**config.mk**
```make
export PLATFORM = ihp-sg13g2
export DESIGN_NAME = ysyx_24070016_fetch_axil
export DESIGN_NICKNAME = d
export VERILOG_FILES = /design/src/rtl/ysyx_24070016_fetch_axil_pkg.sv /design/src/rtl/ysyx_24070016_fetch_axil.sv
export SDC_FILE = /design/constraint.sdc
export NUM_CORES = 1
export LEC_CHECK = 0
export ABC_AREA = 1
export BUFFER_PORTS_ARGS = -buffer_cell sg13g2_buf_2
export CAP_MARGIN = 25
export CORE_ASPECT_RATIO = 0.6
export CORE_MARGIN = 24
export CORE_UTILIZATION = 45
export DETAILED_ROUTE_END_ITERATION = 10
export MAX_ROUTING_LAYER = Metal4
export PLACE_DENSITY = 0.75
export SYNTH_ARGS = -nofsm -noshare
export SYNTH_HDL_FRONTEND = slang
export SYNTH_SLANG_ARGS = --single-unit
export TNS_END_PERCENT = 20
```
**constraint.sdc**
```tcl
create_clock -name clk -period 1.02 [get_ports clk]
set_input_delay 0 -clock clk [delete_from_list [all_inputs] [get_ports clk]]
set_output_delay 0 -clock clk [all_outputs]
set_load 0.03 [all_outputs]
```
**src/rtl/ysyx_24070016_fetch_axil_pkg.sv**
```systemverilog
// Shared fetch definitions: FSM states, fetch error codes and the default boot PC.
// Also used by the LSU and the difftest hook.
package ysyx_24070016_fetch_axil_pkg;

    typedef enum logic [2:0] {
        ST_IDLE = 3'd0,
        ST_REQ  = 3'd1,
        ST_RESP = 3'd2,
        ST_OUT  = 3'd3,
        ST_WNPC = 3'd4
    } fetch_state_t;

    typedef enum logic [1:0] {
        FE_OK       = 2'b00,
        FE_BUS      = 2'b01,
        FE_MISALIGN = 2'b10
    } fetch_err_t;

    localparam logic [31:0] DEFAULT_RESET_PC = 32'h8000_0000;

endpackage

```
**src/rtl/ysyx_24070016_fetch_axil.sv**
```systemverilog
// Multi-cycle instruction fetch: one AXI4-Lite read per instruction, handed to the IDU
// over valid/ready, then waits for the next PC before fetching again.
module ysyx_24070016_fetch_axil
    import ysyx_24070016_fetch_axil_pkg::*;
#(
    parameter int              XLEN     = 32,
    parameter logic [XLEN-1:0] RESET_PC = XLEN'(DEFAULT_RESET_PC)
) (
    input  logic            clk,
    input  logic            rst,
    output logic [XLEN-1:0] araddr,
    output logic            arvalid,
    input  logic            arready,
    input  logic [XLEN-1:0] rdata,
    input  logic [1:0]      rresp,
    input  logic            rvalid,
    output logic            rready,
    output logic            inst_valid,
    input  logic            inst_ready,
    output logic [XLEN-1:0] inst,
    output logic [XLEN-1:0] inst_pc,
    output logic [1:0]      fetch_err,
    input  logic            npc_valid,
    input  logic [XLEN-1:0] npc,
    output logic            npc_ready
);

    fetch_state_t    r_state;
    fetch_state_t    w_state_nxt;
    logic [XLEN-1:0] r_pc;
    logic [XLEN-1:0] r_inst;
    logic [XLEN-1:0] r_inst_pc;
    fetch_err_t      r_err;
    logic            w_npc_misaligned;

    assign w_npc_misaligned = (npc[1:0] != 2'b00);

    always_ff @(posedge clk or negedge rst) begin
        if (!rst) begin
            r_state <= ST_IDLE;
        end else begin
            r_state <= w_state_nxt;
        end
    end

    always_comb begin
        w_state_nxt = r_state;
        case (r_state)
            ST_IDLE: w_state_nxt = ST_REQ;
            ST_REQ:  if (arready)    w_state_nxt = ST_RESP;
            ST_RESP: if (rvalid)     w_state_nxt = ST_OUT;
            ST_OUT:  if (inst_ready) w_state_nxt = ST_WNPC;
            ST_WNPC: if (npc_valid)  w_state_nxt = w_npc_misaligned ? ST_OUT : ST_REQ;
            default: w_state_nxt = ST_IDLE;
        endcase
    end

    // Misaligned next PCs skip the bus entirely and surface as a fetch error.
    always_ff @(posedge clk or negedge rst) begin
        if (!rst) begin
            r_pc      <= RESET_PC;
            r_inst    <= '0;
            r_inst_pc <= RESET_PC;
            r_err     <= FE_OK;
        end else begin
            if (r_state == ST_RESP && rvalid) begin
                r_inst    <= rdata;
                r_inst_pc <= r_pc;
                r_err     <= (rresp != 2'b00) ? FE_BUS : FE_OK;
            end
            if (r_state == ST_WNPC && npc_valid) begin
                r_pc <= npc;
                if (w_npc_misaligned) begin
                    r_inst    <= '0;
                    r_inst_pc <= npc;
                    r_err     <= FE_MISALIGN;
                end
            end
        end
    end

    // Handshake outputs depend on the registered state only.
    assign arvalid    = (r_state == ST_REQ);
    assign rready     = (r_state == ST_RESP);
    assign inst_valid = (r_state == ST_OUT);
    assign npc_ready  = (r_state == ST_WNPC);
    assign araddr     = r_pc;
    assign inst       = r_inst;
    assign inst_pc    = r_inst_pc;
    assign fetch_err  = r_err;

endmodule

```
==> impl_results.html, run 1 <==
<table>
<tr><th>Metric</th><th>Value</th></tr>
<tr><th colspan="2">Run status</th></tr>
<tr><td>Outcome</td><td>finished with violations</td></tr>
<tr><td>Failing checks</td><td>max-fanout violations, negative setup slack</td></tr>
<tr><th colspan="2">Timing</th></tr>
<tr><td>Least-Margin Pin Slew</td><td>~0.22 ns</td></tr>
<tr><td>Total count of hold-check failures in the final report</td><td>0</td></tr>
<tr><td>Setup slack after layout</td><td>-0.05266 ns</td></tr>
<tr><td>Setup TNS</td><td>-0.6255 ns</td></tr>
<tr><td>Shortest period the worst path allows</td><td>approximately 1.1 ns</td></tr>
<tr><td>Final cycle utilization of the critical path</td><td>1.052</td></tr>
<tr><td>Maximum clock frequency</td><td>between 900 and 1000 MHz</td></tr>
<tr><td>RSZ-0062 raised after global routing</td><td>true</td></tr>
<tr><td>Total setup violations reported at the end of the flow</td><td>40</td></tr>
<tr><td>Clock skew after layout</td><td>around 0.011 ns</td></tr>
<tr><td>Number of pins with negative max-slew slack in the final report</td><td>0</td></tr>
<tr><td>Worst slew margin relative to its limit</td><td>0.9112</td></tr>
<tr><td>Max-fanout violation count</td><td>1</td></tr>
<tr><th colspan="2">Finish</th></tr>
<tr><td>Antenna diode instance count</td><td>0</td></tr>
<tr><td>Fillers</td><td>739</td></tr>
<tr><td>Ratio of cells with drive above 1 in the final layout</td><td>0.3214</td></tr>
<tr><td>Area growth from synthesis to final layout</td><td>53.89%</td></tr>
<tr><td>Design Area, Final</td><td>0.01261 mm^2</td></tr>
<tr><td>Share of the core filled with cells</td><td>0.7382</td></tr>
<tr><td># nets final</td><td>899</td></tr>
<tr><th colspan="2">Worst setup path</th></tr>
<tr><td>Worst setup EP type</td><td>flip-flop</td></tr>
<tr><td>Worst R2R Path Depth</td><td>10</td></tr>
<tr><td>Critical Setup Path Class</td><td>reg -&gt; reg</td></tr>
<tr><td>Timing endpoint of the critical path</td><td>inst_pc[13]$_DFF_PN0_</td></tr>
<tr><td>End of the worst register-to-register path</td><td>inst_pc[13]$_DFF_PN0_</td></tr>
<tr><td>Launching instance or port of the critical path</td><td>r_state[2]$_DFFE_PN0P_</td></tr>
<tr><td>Required arrival time at the worst endpoint</td><td>1.21 ns</td></tr>
<tr><td>Sort of element at the start of the critical path</td><td>flip-flop</td></tr>
<tr><td>Reg2reg setup slack</td><td>-0.05 ns</td></tr>
<tr><td>R2r startpoint</td><td>r_state[2]$_DFFE_PN0P_</td></tr>
<tr><td>Arrival time at the worst endpoint</td><td>1.26 ns</td></tr>
<tr><td>Largest fanout of any net on the critical path</td><td>8</td></tr>
<tr><th colspan="2">Power and ir drop</th></tr>
<tr><td>Clock network power share</td><td>0.193</td></tr>
<tr><td>Worst supply voltage drop on vdd</td><td>between 20 and 25 mV</td></tr>
<tr><td>Leakage power</td><td>between 300 and 400 nW</td></tr>
<tr><td>Sw Ratio</td><td>0.3168</td></tr>
<tr><td>Psw</td><td>roughly 6.0 mW</td></tr>
<tr><td>Comb pwr share</td><td>0.344</td></tr>
<tr><td>Power per cell area</td><td>~1500 mW/mm^2</td></tr>
<tr><td>Internal power</td><td>about 13 mW</td></tr>
<tr><td>Sum of internal, switching and leakage power</td><td>roughly 19 mW</td></tr>
<tr><td>Share of total power in sequential cells</td><td>0.463</td></tr>
<tr><th colspan="2">Logic synthesis</th></tr>
<tr><td>Avg Synthesized Cell Area</td><td>around 16 um^2</td></tr>
<tr><td>Most common library cells after synthesis</td><td>dfrbpq_1, nand2_1, inv_1</td></tr>
<tr><td>Portion of synthesized cell area occupied by the leading cell type</td><td>0.6040</td></tr>
<tr><td>Net Count, Synth</td><td>around 580</td></tr>
<tr><td>Flop and latch count out of synthesis</td><td>between 100 and 150</td></tr>
<tr><td>Area leader, netlist</td><td>dfrbpq_1</td></tr>
<tr><td>Leading register cell type out of synthesis</td><td>dfrbpq_1</td></tr>
<tr><td>Cell area after technology mapping</td><td>between 0.008 and 0.009 mm^2</td></tr>
<tr><td>Number of distinct library cell variants in the gate-level netlist after synthesis</td><td>18</td></tr>
<tr><td>Gate count of the mapped netlist</td><td>510</td></tr>
<tr><td>Top post-synthesis cells by area</td><td>dfrbpq_1, nand2_1, a21oi_1, nor2_1, o21ai_1</td></tr>
<tr><td>Sequential fraction of the synthesis area</td><td>0.6040</td></tr>
<tr><td>Yosys warnings</td><td>1</td></tr>
<tr><td>Library cell with the highest instance count after synthesis</td><td>dfrbpq_1</td></tr>
<tr><th colspan="2">Floorplanning</th></tr>
<tr><td>Chip Height</td><td>about 150 um</td></tr>
<tr><td>Chip width</td><td>between 200 and 250 um</td></tr>
<tr><td>Well Taps</td><td>0</td></tr>
<tr><td>Floorplan die area</td><td>approximately 0.034 mm^2</td></tr>
<tr><td>Effective utilization at floorplan</td><td>0.4797</td></tr>
<tr><td>Site row count</td><td>26</td></tr>
<tr><td>Floorplan Core Area</td><td>between 0.015 and 0.02 mm^2</td></tr>
<tr><td>Number of top-level pins</td><td>174</td></tr>
<tr><th colspan="2">Route</th></tr>
<tr><td>DRC Markers</td><td>0</td></tr>
<tr><td>Final routed wirelength across all metal layers</td><td>23290 um</td></tr>
<tr><td>Routed length on Metal2</td><td>around 13000 um</td></tr>
<tr><td>Total vias in the final route</td><td>between 4000 and 5000</td></tr>
<tr><td>Starting DRC count in detailed routing</td><td>about 270</td></tr>
<tr><td>Count of TritonRoute iterations in the first routing pass</td><td>4</td></tr>
<tr><td>WL Metal3</td><td>between 10000 and 15000 um</td></tr>
<tr><td>Metal4 routed WL</td><td>737 um</td></tr>
<tr><td>Routed WL per cell</td><td>roughly 28 um</td></tr>
<tr><td>Final antenna-violating net count</td><td>0</td></tr>
<tr><td>Via count normalized by instance count</td><td>~5.4</td></tr>
<tr><th colspan="2">Placement</th></tr>
<tr><td>Port Buffer Count</td><td>between 150 and 200</td></tr>
<tr><td>RePlAce Congestion</td><td>0.7107</td></tr>
<tr><td>DP Area</td><td>~0.010 mm^2</td></tr>
<tr><td>Estimated wirelength of the detail-placed design</td><td>between 15000 and 20000 um</td></tr>
<tr><th colspan="2">Clocking</th></tr>
<tr><td>Number of buffers on the longest clock path</td><td>2</td></tr>
<tr><td>Sink Count</td><td>roughly 100</td></tr>
<tr><td>Inserted Clock Buffers</td><td>17</td></tr>
<tr><td>Clock latency on the worst-skew pair</td><td>0.30 ns</td></tr>
<tr><td>TritonCTS clock tree</td><td>built</td></tr>
<tr><td>Clock transition at the register clock pins on the worst setup and hold paths after CTS</td><td>about 0.03 ns</td></tr>
<tr><td>CTS Root Cell</td><td>buf_8</td></tr>
<tr><td>H-tree depth</td><td>4</td></tr>
<tr><th colspan="2">Min path</th></tr>
<tr><td>Type of the worst min-delay path</td><td>in -&gt; reg</td></tr>
<tr><th colspan="2">Flow run</th></tr>
<tr><td>Max-cap check violation count</td><td>0</td></tr>
<tr><th colspan="2">GRT</th></tr>
<tr><td>Via count of the first global-routing pass</td><td>~4800</td></tr>
<tr><td>Total global-route track usage</td><td>0.1240</td></tr>
<tr><td>Wire length of the first global-routing pass</td><td>around 35000 um</td></tr>
<tr><td>Initial antenna violation count</td><td>0</td></tr>
<tr><td>Pin count of the biggest net entering global routing</td><td>17</td></tr>
<tr><td>Overflow left after global routing</td><td>0</td></tr>
</table>
cell type report:
type / instances / area [um^2] / share of cell area
inverter: 71 / 395.5 / 0.03138
clock inverter: 11 / 59.88 / 0.004750
multi-input combinational: 311 / 2691 / 0.2134
clock buffer: 21 / 778.4 / 0.06174
timing repair buffer: 325 / 3730 / 0.2959
sequential: 101 / 4952 / 0.3928
what timing repair did:
action / in CTS / in global routing
gates resized for setup: 36 / 50
setup endpoints to repair: 87 / 94
setup buffers: 2 / 4
hold endpoints to repair: 98 / 0
hold buffers: 68 / 0
pin swaps: 3 / 7
per-layer routing:
metal | up-vias | global-route usage | part of all wire
Metal1 | 2321 | - | -
Metal2 | 2109 | 0.2241 | 0.54
Metal3 | 116 | 0.1422 | 0.43
Metal4 | 0 | 0.001025 | 0.032
Metal5 | - | - | 0
cells in the final DEF, fill, tap and decap left out, drive strengths merged:
cell / n
a21o: 1
a21oi: 60
buf: 278
dfrbpq: 101
dlygate4sd3: 68
inv: 82
mux2: 6
nand2: 96
nand2b: 3
nand3: 8
nor2: 61
nor2b: 29
nor3: 2
o21ai: 44
or2: 1
how the worst min path moves through the flow:
stage,start,depth (start not counted),to
after floorplan,npc[31],1,araddr[31]$_DFFE_PN1P_
after global placement,npc[31],2,araddr[31]$_DFFE_PN1P_
after detailed placement,npc[31],2,araddr[31]$_DFFE_PN1P_
after CTS,rvalid,4,r_state[1]$_DFFE_PN0P_
after global routing,rvalid,4,r_state[1]$_DFFE_PN0P_
final,rvalid,4,r_state[1]$_DFFE_PN0P_
state kept, by name, indices dropped and copies added, names as in the netlist:
register   flops
inst          32
araddr        32
inst_pc       32
r_state        3
fetch_err      2
power by group through the flow:
stage          Combinational (mW)  Clock, mW  Sequential (mW)
4_1_cts                      6.31       3.67             8.71
6_report                     6.48       3.63             8.73
5_1_grt                      7.03       3.83             8.89
2_1_floorplan                1.87          0             10.2
3_5_place_dp                 6.00          0             8.74
3_3_place_gp                 5.86          0             8.70
per-stage QoR:
| stage | instances | worst slack, ns | hold WS, ns |
|---|---|---|---|
| 2_1_floorplan | 510 | -0.05322 | 0.08146 |
| 3_3_place_gp | 734 | -0.09970 | 0.1540 |
| 3_5_place_dp | 734 | -0.1578 | 0.1696 |
| 4_1_cts | 836 | -0.01535 | 0.03011 |
| 5_1_grt | 840 | -0.1084 | 0.05306 |
| 6_report | 840 | -0.05266 | 0.04978 |
critical path, stage by stage, from the launching register on:
cell and delay, ns:
dfrbpq_2 0.20, inv_4 0.03, nor3_2 0.12, buf_2 0.11
nand3_1 0.07, buf_4 0.10, buf_8 0.08, buf_8 0.08
nor2b_1 0.07, nor2_1 0.05, nand2_1 0.04
cells by family after synthesis:
kind of cell / after synthesis / share of synthesized area
flops: 101 / 0.6040
mux: 6 / 0.01329
compound gates: 105 / 0.1167
buf+inv: 98 / 0.07841
simple gates: 200 / 0.1876
No activity file was read; power rests on OpenSTA's default activity.
==> run 2, diff against run 1 <==
--- a/config.mk
+++ b/config.mk
@@ -10,10 +10,10 @@
 export CAP_MARGIN = 25
 export CORE_ASPECT_RATIO = 0.6
 export CORE_MARGIN = 24
-export CORE_UTILIZATION = 45
+export CORE_UTILIZATION = 51
 export DETAILED_ROUTE_END_ITERATION = 10
 export MAX_ROUTING_LAYER = Metal4
-export PLACE_DENSITY = 0.75
+export PLACE_DENSITY = 0.83
 export SYNTH_ARGS = -nofsm -noshare
 export SYNTH_HDL_FRONTEND = slang
 export SYNTH_SLANG_ARGS = --single-unit
==> impl_results.html, run 2 (synthesis gave the netlist of run 1 again) <==
<table>
<tr><th>Metric</th><th>Value</th></tr>
<tr><th colspan="2">Run status</th></tr>
<tr><td>Outcome</td><td>finished with violations (unchanged)</td></tr>
<tr><td>Failing checks</td><td>max-fanout violations, negative setup slack (unchanged)</td></tr>
<tr><th colspan="2">Timing</th></tr>
<tr><td>Maximum clock frequency</td><td>929.6 MHz (was 932.3 MHz)</td></tr>
<tr><td>Total setup violations reported at the end of the flow</td><td>37 (was 40)</td></tr>
<tr><td>Setup slack after layout</td><td>-0.05568 ns (was -0.05266 ns)</td></tr>
<tr><td>Number of pins with negative max-slew slack in the final report</td><td>0 (unchanged)</td></tr>
<tr><td>Setup TNS</td><td>-0.7901 ns (was -0.6255 ns)</td></tr>
<tr><td>Hold_ws</td><td>0.02960 ns (was 0.04978 ns)</td></tr>
<tr><td>Least-Margin Pin Slew</td><td>0.2317 ns (was 0.2228 ns)</td></tr>
<tr><td>Total count of hold-check failures in the final report</td><td>0 (unchanged)</td></tr>
<tr><td>Max-fanout violation count</td><td>1 (unchanged)</td></tr>
<tr><td>Final cycle utilization of the critical path</td><td>1.055 (was 1.052)</td></tr>
<tr><td>RSZ-0062 raised after global routing</td><td>true (unchanged)</td></tr>
<tr><td>Clock skew after layout</td><td>0.007911 ns (was 0.01070 ns)</td></tr>
<tr><td>Shortest period the worst path allows</td><td>1.076 ns (was 1.073 ns)</td></tr>
<tr><td>Worst slew margin relative to its limit</td><td>0.9076 (was 0.9112)</td></tr>
<tr><th colspan="2">Floorplanning</th></tr>
<tr><td>Chip width</td><td>211.6 um (was 222.2 um)</td></tr>
<tr><td>Well Taps</td><td>0 (unchanged)</td></tr>
<tr><td>Number of top-level pins</td><td>174 (unchanged)</td></tr>
<tr><td>Floorplan Core Area</td><td>0.01542 mm^2 (was 0.01708 mm^2)</td></tr>
<tr><td>Effective utilization at floorplan</td><td>0.5312 (was 0.4797)</td></tr>
<tr><td>Floorplan die area</td><td>0.03093 mm^2 (was 0.03389 mm^2)</td></tr>
<tr><td>Chip Height</td><td>146.2 um (was 152.5 um)</td></tr>
<tr><td>Site row count</td><td>25 (was 26)</td></tr>
<tr><th colspan="2">Power and ir drop</th></tr>
<tr><td>Power per cell area</td><td>1489 mW/mm^2 (was 1495 mW/mm^2)</td></tr>
<tr><td>Psw</td><td>6.075 mW (was 5.970 mW)</td></tr>
<tr><td>Sum of internal, switching and leakage power</td><td>19.00 mW (was 18.85 mW)</td></tr>
<tr><td>Comb pwr share</td><td>0.352 (was 0.344)</td></tr>
<tr><td>Worst supply voltage drop on vdd</td><td>10.61 mV (was 22.21 mV)</td></tr>
<tr><td>Internal power</td><td>12.92 mW (was 12.88 mW)</td></tr>
<tr><td>Clock network power share</td><td>0.187 (was 0.193)</td></tr>
<tr><td>Sw Ratio</td><td>0.3198 (was 0.3168)</td></tr>
<tr><td>Leakage power</td><td>305.9 nW (was 399.4 nW)</td></tr>
<tr><td>Share of total power in sequential cells</td><td>0.461 (was 0.463)</td></tr>
<tr><th colspan="2">Placement</th></tr>
<tr><td>Estimated wirelength of the detail-placed design</td><td>17010 um (was 17200 um)</td></tr>
<tr><td>Port Buffer Count</td><td>173 (unchanged)</td></tr>
<tr><td>Number of instances in the placed design</td><td>731 (was 734)</td></tr>
<tr><td>RePlAce Congestion</td><td>0.7231 (was 0.7107)</td></tr>
<tr><th colspan="2">Clocking</th></tr>
<tr><td>CTS Root Cell</td><td>buf_8 (unchanged)</td></tr>
<tr><td>Clock transition at the register clock pins on the worst setup and hold paths after CTS</td><td>0.03 ns (about the same)</td></tr>
<tr><td>Number of buffers on the longest clock path</td><td>2 (unchanged)</td></tr>
<tr><td>Inserted Clock Buffers</td><td>17 (unchanged)</td></tr>
<tr><td>H-tree depth</td><td>4 (unchanged)</td></tr>
<tr><td>Sink Count</td><td>101 (unchanged)</td></tr>
<tr><td>TritonCTS clock tree</td><td>built (unchanged)</td></tr>
<tr><td>Clock latency on the worst-skew pair</td><td>0.30 ns (about the same)</td></tr>
<tr><th colspan="2">GRT</th></tr>
<tr><td>Initial antenna violation count</td><td>0 (unchanged)</td></tr>
<tr><td>Pin count of the biggest net entering global routing</td><td>17 (unchanged)</td></tr>
<tr><td>Via count of the first global-routing pass</td><td>4779 (was 4785)</td></tr>
<tr><td>Wire length of the first global-routing pass</td><td>34830 um (was 34600 um)</td></tr>
<tr><td>Total global-route track usage</td><td>0.1370 (was 0.1240)</td></tr>
<tr><td>Overflow left after global routing</td><td>0 (unchanged)</td></tr>
<tr><th colspan="2">Finish</th></tr>
<tr><td># nets final</td><td>897 (was 899)</td></tr>
<tr><td>Area growth from synthesis to final layout</td><td>55.70% (was 53.89%)</td></tr>
<tr><td>Antenna diode instance count</td><td>0 (unchanged)</td></tr>
<tr><td>Most frequent standard cell in the layout excluding fill and tap cells</td><td>buf_2 (unchanged)</td></tr>
<tr><td>Ratio of cells with drive above 1 in the final layout</td><td>0.3429 (was 0.3214)</td></tr>
<tr><td>Highest-count cells in the layout ignoring fill and taps</td><td>buf_2, dfrbpq_1, nand2_1 (unchanged)</td></tr>
<tr><td>Non-filler cells in the finished layout</td><td>834 (was 840)</td></tr>
<tr><th colspan="2">Route</th></tr>
<tr><td>DRC Markers</td><td>0 (unchanged)</td></tr>
<tr><td>Metal4 routed WL</td><td>854 um (was 737 um)</td></tr>
<tr><td>Final antenna-violating net count</td><td>0 (unchanged)</td></tr>
<tr><td>Final routed wirelength across all metal layers</td><td>24140 um (was 23290 um)</td></tr>
<tr><td>Highest layer used for signal routing</td><td>Metal4 (unchanged)</td></tr>
<tr><td>Count of TritonRoute iterations in the first routing pass</td><td>4 (unchanged)</td></tr>
<tr><td>Routed length on Metal2</td><td>13300 um (was 12520 um)</td></tr>
<tr><td>Starting DRC count in detailed routing</td><td>346 (was 271)</td></tr>
<tr><td>Routed WL per cell</td><td>28.95 um (was 27.73 um)</td></tr>
<tr><td>Via count normalized by instance count</td><td>5.603 (was 5.412)</td></tr>
<tr><td>Total vias in the final route</td><td>4673 (was 4546)</td></tr>
<tr><td>WL Metal3</td><td>9993 um (was 10030 um)</td></tr>
<tr><th colspan="2">Worst setup path</th></tr>
<tr><td>Required arrival time at the worst endpoint</td><td>1.19 ns (was 1.21 ns)</td></tr>
<tr><td>Buf+Inv Stages, Crit Path</td><td>4 (was 5)</td></tr>
<tr><td>Largest fanout of any net on the critical path</td><td>6 (was 8)</td></tr>
<tr><td>Worst setup EP type</td><td>flip-flop (unchanged)</td></tr>
<tr><td>Cell family with most CP delay</td><td>simple AND/OR/NAND/NOR gates (was buffers and inverters)</td></tr>
<tr><td>Most repeated library cell on the critical path</td><td>buf_8 (unchanged)</td></tr>
<tr><td>Cell with the biggest individual delay on the critical path</td><td>dfrbpq_2 (unchanged)</td></tr>
<tr><td>Crit path cell chain</td><td>inv_4 &gt; nor3_2 &gt; nand3_1 &gt; buf_4 &gt; buf_8 &gt; buf_8 &gt; nor2_2 &gt; nor2b_1 &gt; nand2_1 (was inv_4 &gt; nor3_2 &gt; buf_2 &gt; nand3_1 &gt; buf_4 &gt; buf_8 &gt; buf_8 &gt; nor2b_1 &gt; nor2_1 &gt; nand2_1)</td></tr>
<tr><td>Largest stage delay on the critical path</td><td>0.21 ns (was 0.20 ns)</td></tr>
<tr><td>Critical Setup Path Class</td><td>reg -&gt; reg (unchanged)</td></tr>
<tr><td>Arrival time at the worst endpoint</td><td>1.24 ns (was 1.26 ns)</td></tr>
<tr><td>Sort of element at the start of the critical path</td><td>flip-flop (unchanged)</td></tr>
<tr><th colspan="2">Flow run</th></tr>
<tr><td>Max-cap check violation count</td><td>0 (unchanged)</td></tr>
<tr><th colspan="2">Min path</th></tr>
<tr><td>Type of the worst min-delay path</td><td>in -&gt; reg (unchanged)</td></tr>
</table>
## run 2: cell type report
class / count / area [um^2]
sequential: 101 / 4953
inverter: 71 / 395.5
fill: 540 / 2667
clock buffer: 17 / 749.3
clock inverter: 11 / 59.88
timing repair buffer: 323 / 3881
multi-input combinational: 311 / 2716
## run 2: final timing paths
kind / from / to / slack [ns] / cells after the start
max: r_state[2]$_DFFE_PN0P_ / inst_pc[15]$_DFF_PN0_ / -0.06 / 9
min: arready / r_state[0]$_DFFE_PN0P_ / 0.03 / 6
max reg2reg: r_state[2]$_DFFE_PN0P_ / inst_pc[15]$_DFF_PN0_ / -0.06 / 9
min reg2reg: inst[25]$_DFF_PN0_ / inst[25]$_DFF_PN0_ / 0.29 / 2
max in group asynchronous: rst / inst[4]$_DFF_PN0_ / 0.31 / 4
min in group asynchronous: rst / inst_pc[5]$_DFF_PN0_ / 0.35 / 2
## run 2: what timing repair did
action / 4_1_cts / 5_1_grt
hold buffers: 68 / 0
pin swaps: 4 / 11
setup buffers: 5 / 2
setup endpoints to repair: 91 / 95
gates resized for setup: 36 / 52
endpoints found under the hold margin: 96 / 0
## run 2: power by group through the flow
stage	Clock [mW]	Sequential, mW	Combinational (mW)
final	3.56	8.76	6.68
after global routing	3.72	8.90	7.21
after CTS	3.59	8.72	6.41
after detailed placement	0	8.74	6.10
after global placement	0	8.68	5.92
after floorplan	0	10.2	1.87
## run 2: per-layer routing
| metal | track usage | vias to the layer above |
|---|---|---|
| Metal4 | 0.001990 | 0 |
| Metal2 | 0.2577 | 2226 |
| Metal5 | - | - |
| Metal1 | - | 2317 |
| Metal3 | 0.1482 | 130 |
## run 2: through the flow
| stage | utilization | setup slack [ns] | instance area [um^2] |
|---|---|---|---|
| final | 0.8271 | -0.05568 | 12760 |
| after global routing | 0.8271 | -0.1030 | 12760 |
| after CTS | 0.8018 | -0.01983 | 12370 |
| after detailed placement | 0.6658 | -0.09353 | 10270 |
| after global placement | 0.6658 | 0.001923 | 10270 |
| after floorplan | - | -0.05322 | 8223 |
## run 2: worst reg2reg max path, stage delays in order (launching register included)
cell      delay [ns]
dfrbpq_2        0.21
inv_4           0.03
nor3_2          0.13
nand3_1         0.14
buf_4           0.12
buf_8           0.09
buf_8           0.09
nor2_2          0.04
nor2b_1         0.05
nand2_1         0.05
==> run 3, diff against run 2 <==
--- a/config.mk
+++ b/config.mk
@@ -10,10 +10,10 @@
 export CAP_MARGIN = 25
 export CORE_ASPECT_RATIO = 0.6
 export CORE_MARGIN = 24
-export CORE_UTILIZATION = 51
+export CORE_UTILIZATION = 46
 export DETAILED_ROUTE_END_ITERATION = 10
 export MAX_ROUTING_LAYER = Metal4
-export PLACE_DENSITY = 0.83
+export PLACE_DENSITY = 0.79
 export SYNTH_ARGS = -nofsm -noshare
 export SYNTH_HDL_FRONTEND = slang
 export SYNTH_SLANG_ARGS = --single-unit
==> constraint.sdc (replaced) <==
create_clock -name clk -period 0.9 [get_ports clk]
set_input_delay 0 -clock clk [delete_from_list [all_inputs] [get_ports clk]]
set_output_delay 0 -clock clk [all_outputs]
set_load 0.03 [all_outputs]
==> impl_results.html, run 3 (synthesis gave the netlist of run 1 again) <==
<table>
<tr><th>Metric</th><th>Value</th></tr>
<tr><th colspan="2">Worst setup path</th></tr>
<tr><td>Worst R2R Path Depth</td><td>9 (unchanged)</td></tr>
<tr><td>Worst setup EP type</td><td>flip-flop (unchanged)</td></tr>
<tr><td>Cell with the biggest individual delay on the critical path</td><td>dfrbpq_2 (unchanged)</td></tr>
<tr><td>Arrival time at the worst endpoint</td><td>1.26 ns (was 1.24 ns)</td></tr>
<tr><td>Buf+Inv Stages, Crit Path</td><td>4 (unchanged)</td></tr>
<tr><td>Required arrival time at the worst endpoint</td><td>1.09 ns (was 1.19 ns)</td></tr>
<tr><td>Cell family with most CP delay</td><td>simple AND/OR/NAND/NOR gates (unchanged)</td></tr>
<tr><td>R2r startpoint</td><td>r_state[2]$_DFFE_PN0P_ (unchanged)</td></tr>
<tr><td>End of the worst register-to-register path</td><td>inst_pc[8]$_DFF_PN0_ (was inst_pc[15]$_DFF_PN0_)</td></tr>
<tr><td>Sort of element at the start of the critical path</td><td>flip-flop (unchanged)</td></tr>
<tr><td>Critical Setup Path Class</td><td>reg -&gt; reg (unchanged)</td></tr>
<tr><td>Largest stage delay on the critical path</td><td>0.20 ns (was 0.21 ns)</td></tr>
<tr><td>Reg2reg setup slack</td><td>-0.17 ns (was -0.06 ns)</td></tr>
<tr><td>Crit path cell chain</td><td>inv_2 &gt; nor3_2 &gt; nand3_1 &gt; buf_4 &gt; buf_16 &gt; buf_16 &gt; nor2b_1 &gt; nor2_1 &gt; nand2_1 (was inv_4 &gt; nor3_2 &gt; nand3_1 &gt; buf_4 &gt; buf_8 &gt; buf_8 &gt; nor2_2 &gt; nor2b_1 &gt; nand2_1)</td></tr>
<tr><td>Most repeated library cell on the critical path</td><td>buf_16 (was buf_8)</td></tr>
<tr><td>Largest fanout of any net on the critical path</td><td>7 (was 6)</td></tr>
<tr><th colspan="2">Floorplanning</th></tr>
<tr><td>Chip width</td><td>220.3 um (was 211.6 um)</td></tr>
<tr><td>Site row count</td><td>26 (was 25)</td></tr>
<tr><td>Chip Height</td><td>151.4 um (was 146.2 um)</td></tr>
<tr><td>Number of top-level pins</td><td>174 (unchanged)</td></tr>
<tr><td>Effective utilization at floorplan</td><td>0.4851 (was 0.5312)</td></tr>
<tr><td>Floorplan Core Area</td><td>0.01689 mm^2 (was 0.01542 mm^2)</td></tr>
<tr><td>Well Taps</td><td>0 (unchanged)</td></tr>
<tr><td>Floorplan die area</td><td>0.03334 mm^2 (was 0.03093 mm^2)</td></tr>
<tr><th colspan="2">Placement</th></tr>
<tr><td>Port Buffer Count</td><td>173 (unchanged)</td></tr>
<tr><td>Number of instances in the placed design</td><td>749 (was 731)</td></tr>
<tr><td>RePlAce Congestion</td><td>0.7639 (was 0.7231)</td></tr>
<tr><td>Estimated wirelength of the detail-placed design</td><td>17790 um (was 17010 um)</td></tr>
<tr><td>Post-Place Worst Slack</td><td>-0.1373 ns (was -0.09353 ns)</td></tr>
<tr><th colspan="2">Finish</th></tr>
<tr><td>Area growth from synthesis to final layout</td><td>67.69% (was 55.70%)</td></tr>
<tr><td>Ratio of cells with drive above 1 in the final layout</td><td>0.4171 (was 0.3429)</td></tr>
<tr><td>Highest-count cells in the layout ignoring fill and taps</td><td>buf_2, dfrbpq_1, inv_1 (was buf_2, dfrbpq_1, nand2_1)</td></tr>
<tr><td>Fillers</td><td>574 (was 540)</td></tr>
<tr><td>Share of the core filled with cells</td><td>0.8134 (was 0.8271)</td></tr>
<tr><td># nets final</td><td>922 (was 897)</td></tr>
<tr><td>Antenna diode instance count</td><td>0 (unchanged)</td></tr>
<tr><td>Most frequent standard cell in the layout excluding fill and tap cells</td><td>buf_2 (unchanged)</td></tr>
<tr><td>Non-filler cells in the finished layout</td><td>863 (was 834)</td></tr>
<tr><th colspan="2">GRT</th></tr>
<tr><td>Overflow left after global routing</td><td>0 (unchanged)</td></tr>
<tr><td>Total global-route track usage</td><td>0.1326 (was 0.1370)</td></tr>
<tr><td>Initial antenna violation count</td><td>0 (unchanged)</td></tr>
<tr><td>Wire length of the first global-routing pass</td><td>36420 um (was 34830 um)</td></tr>
<tr><td>Via count of the first global-routing pass</td><td>4970 (was 4779)</td></tr>
<tr><td>Pin count of the biggest net entering global routing</td><td>17 (unchanged)</td></tr>
<tr><th colspan="2">Timing</th></tr>
<tr><td>Total setup violations reported at the end of the flow</td><td>103 (was 37)</td></tr>
<tr><td>Maximum clock frequency</td><td>934.0 MHz (was 929.6 MHz)</td></tr>
<tr><td>Final cycle utilization of the critical path</td><td>1.190 (was 1.055)</td></tr>
<tr><td>Shortest period the worst path allows</td><td>1.071 ns (was 1.076 ns)</td></tr>
<tr><td>Setup slack after layout</td><td>-0.1707 ns (was -0.05568 ns)</td></tr>
<tr><td>RSZ-0062 raised after global routing</td><td>true (unchanged)</td></tr>
<tr><td>Number of pins with negative max-slew slack in the final report</td><td>0 (unchanged)</td></tr>
<tr><td>Least-Margin Pin Slew</td><td>0.3399 ns (was 0.2317 ns)</td></tr>
<tr><td>Setup TNS</td><td>-12.97 ns (was -0.7901 ns)</td></tr>
<tr><td>Clock skew after layout</td><td>0.008834 ns (was 0.007911 ns)</td></tr>
<tr><td>Total count of hold-check failures in the final report</td><td>0 (unchanged)</td></tr>
<tr><td>Max-fanout violation count</td><td>1 (unchanged)</td></tr>
<tr><td>Worst slew margin relative to its limit</td><td>0.8644 (was 0.9076)</td></tr>
<tr><th colspan="2">Route</th></tr>
<tr><td>Routed WL per cell</td><td>28.61 um (was 28.95 um)</td></tr>
<tr><td>Via count normalized by instance count</td><td>5.486 (was 5.603)</td></tr>
<tr><td>Count of TritonRoute iterations in the first routing pass</td><td>4 (unchanged)</td></tr>
<tr><td>DRC Markers</td><td>0 (unchanged)</td></tr>
<tr><td>WL Metal3</td><td>11030 um (was 9993 um)</td></tr>
<tr><td>Final antenna-violating net count</td><td>0 (unchanged)</td></tr>
<tr><td>Routed length on Metal2</td><td>12630 um (was 13300 um)</td></tr>
<tr><td>Final routed wirelength across all metal layers</td><td>24690 um (was 24140 um)</td></tr>
<tr><td>Metal4 routed WL</td><td>1032 um (was 854 um)</td></tr>
<tr><td>Total vias in the final route</td><td>4734 (was 4673)</td></tr>
<tr><td>Starting DRC count in detailed routing</td><td>356 (was 346)</td></tr>
<tr><th colspan="2">Flow run</th></tr>
<tr><td>Max-cap check violation count</td><td>0 (unchanged)</td></tr>
<tr><th colspan="2">Power and ir drop</th></tr>
<tr><td>Sw Ratio</td><td>0.3181 (was 0.3198)</td></tr>
<tr><td>Clock network power share</td><td>0.182 (was 0.187)</td></tr>
<tr><td>Power per cell area</td><td>1649 mW/mm^2 (was 1489 mW/mm^2)</td></tr>
<tr><td>Psw</td><td>7.204 mW (was 6.075 mW)</td></tr>
<tr><td>Worst supply voltage drop on vdd</td><td>15.69 mV (was 10.61 mV)</td></tr>
<tr><td>Internal power</td><td>15.44 mW (was 12.92 mW)</td></tr>
<tr><td>Comb pwr share</td><td>0.379 (was 0.352)</td></tr>
<tr><td>Share of total power in sequential cells</td><td>0.439 (was 0.461)</td></tr>
<tr><td>Leakage power</td><td>361.7 nW (was 305.9 nW)</td></tr>
<tr><th colspan="2">Min path</th></tr>
<tr><td>Type of the worst min-delay path</td><td>in -&gt; async (was in -&gt; reg)</td></tr>
<tr><th colspan="2">Clocking</th></tr>
<tr><td>CTS Root Cell</td><td>buf_8 (unchanged)</td></tr>
<tr><td>Sink Count</td><td>101 (unchanged)</td></tr>
<tr><td>Clock transition at the register clock pins on the worst setup and hold paths after CTS</td><td>0.03 ns (about the same)</td></tr>
<tr><td>H-tree depth</td><td>4 (unchanged)</td></tr>
<tr><td>TritonCTS clock tree</td><td>built (unchanged)</td></tr>
<tr><td>Number of buffers on the longest clock path</td><td>2 (unchanged)</td></tr>
<tr><td>Clock latency on the worst-skew pair</td><td>0.30 ns (about the same)</td></tr>
<tr><td>Inserted Clock Buffers</td><td>17 (unchanged)</td></tr>
<tr><th colspan="2">Run status</th></tr>
<tr><td>Failing checks</td><td>max-fanout violations, negative setup slack (unchanged)</td></tr>
<tr><td>Outcome</td><td>finished with violations (unchanged)</td></tr>
</table>
## run 3: changes by cell type in the layout (fill, tap and decap cells not counted), sizes merged
cell	previous run	this run
buf	272	299
dlygate4sd3	68	70
## run 3: area by class of cell
| class | count | area [um^2] | area share |
|---|---|---|---|
| flip-flops and latches | 101 | 4953 | 0.3606 |
| repair buffers | 348 | 4627 | 0.3368 |
| multi-input cells | 311 | 2916 | 0.2123 |
| clock buffers | 21 | 778.4 | 0.05666 |
| inverters | 71 | 402.8 | 0.02932 |
| clock inverters | 11 | 59.88 | 0.004359 |
## run 3: stage by stage
| stage | total power [mW] | hold slack (ns) | area (um^2) |
|---|---|---|---|
| after global routing | 23.68 | 0.01822 | 13740 |
| after global placement | 16.81 | 0.1559 | 10580 |
| after floorplan | 13.74 | 0.08146 | 8223 |
| after detailed placement | 17.08 | 0.1587 | 10580 |
| final | 22.65 | 0.03585 | 13740 |
| after CTS | 22.17 | 0.02981 | 13300 |
## run 3: metal layers
layer,vias up,share of wire,GRT usage
Metal5,-,0,-
Metal4,0,0.042,0.003506
Metal3,140,0.45,0.1560
Metal2,2222,0.51,0.2320
Metal1,2372,-,-
## run 3: how the worst max path moves through the flow
stage	startpoint	end	slack [ns]	cells after the start
6_report	r_state[2]$_DFFE_PN0P_	inst_pc[8]$_DFF_PN0_	-0.17	9
5_1_grt	r_state[2]$_DFFE_PN0P_	inst_pc[6]$_DFF_PN0_	-0.22	9
4_1_cts	r_state[2]$_DFFE_PN0P_	inst_pc[24]$_DFF_PN0_	-0.06	8
3_5_place_dp	r_state[0]$_DFFE_PN0P_	inst_pc[10]$_DFF_PN0_	-0.14	7
3_3_place_gp	r_state[2]$_DFFE_PN0P_	araddr[25]$_DFFE_PN0P_	-0.07	7
2_1_floorplan	r_state[2]$_DFFE_PN0P_	inst_pc[9]$_DFF_PN0_	-0.17	8
## run 3: power groups by stage
| stage | clock [mW] | combinational, mW | sequential (mW) |
|---|---|---|---|
| 6_report | 4.12 | 8.59 | 9.93 |
| 5_1_grt | 4.34 | 9.22 | 10.1 |
| 4_1_cts | 4.17 | 8.11 | 9.88 |
| 3_5_place_dp | 0 | 7.19 | 9.89 |
| 3_3_place_gp | 0 | 7.00 | 9.81 |
| 2_1_floorplan | 0 | 2.12 | 11.6 |
## run 3: worst reg2reg max path, delay by kind of cell (launching register included)
family,cells,stage delay (ns)
AND/OR/NAND/NOR,5,0.44
buffers and inverters,4,0.32
flip-flops,1,0.20
## run 3: what timing repair did
item / in CTS / in global routing
hold endpoints to repair: 100 / 0
pin swaps: 16 / 17
setup buffers: 13 / 3
hold buffers: 70 / 0
resized for setup: 103 / 71
setup endpoints to repair: 104 / 102
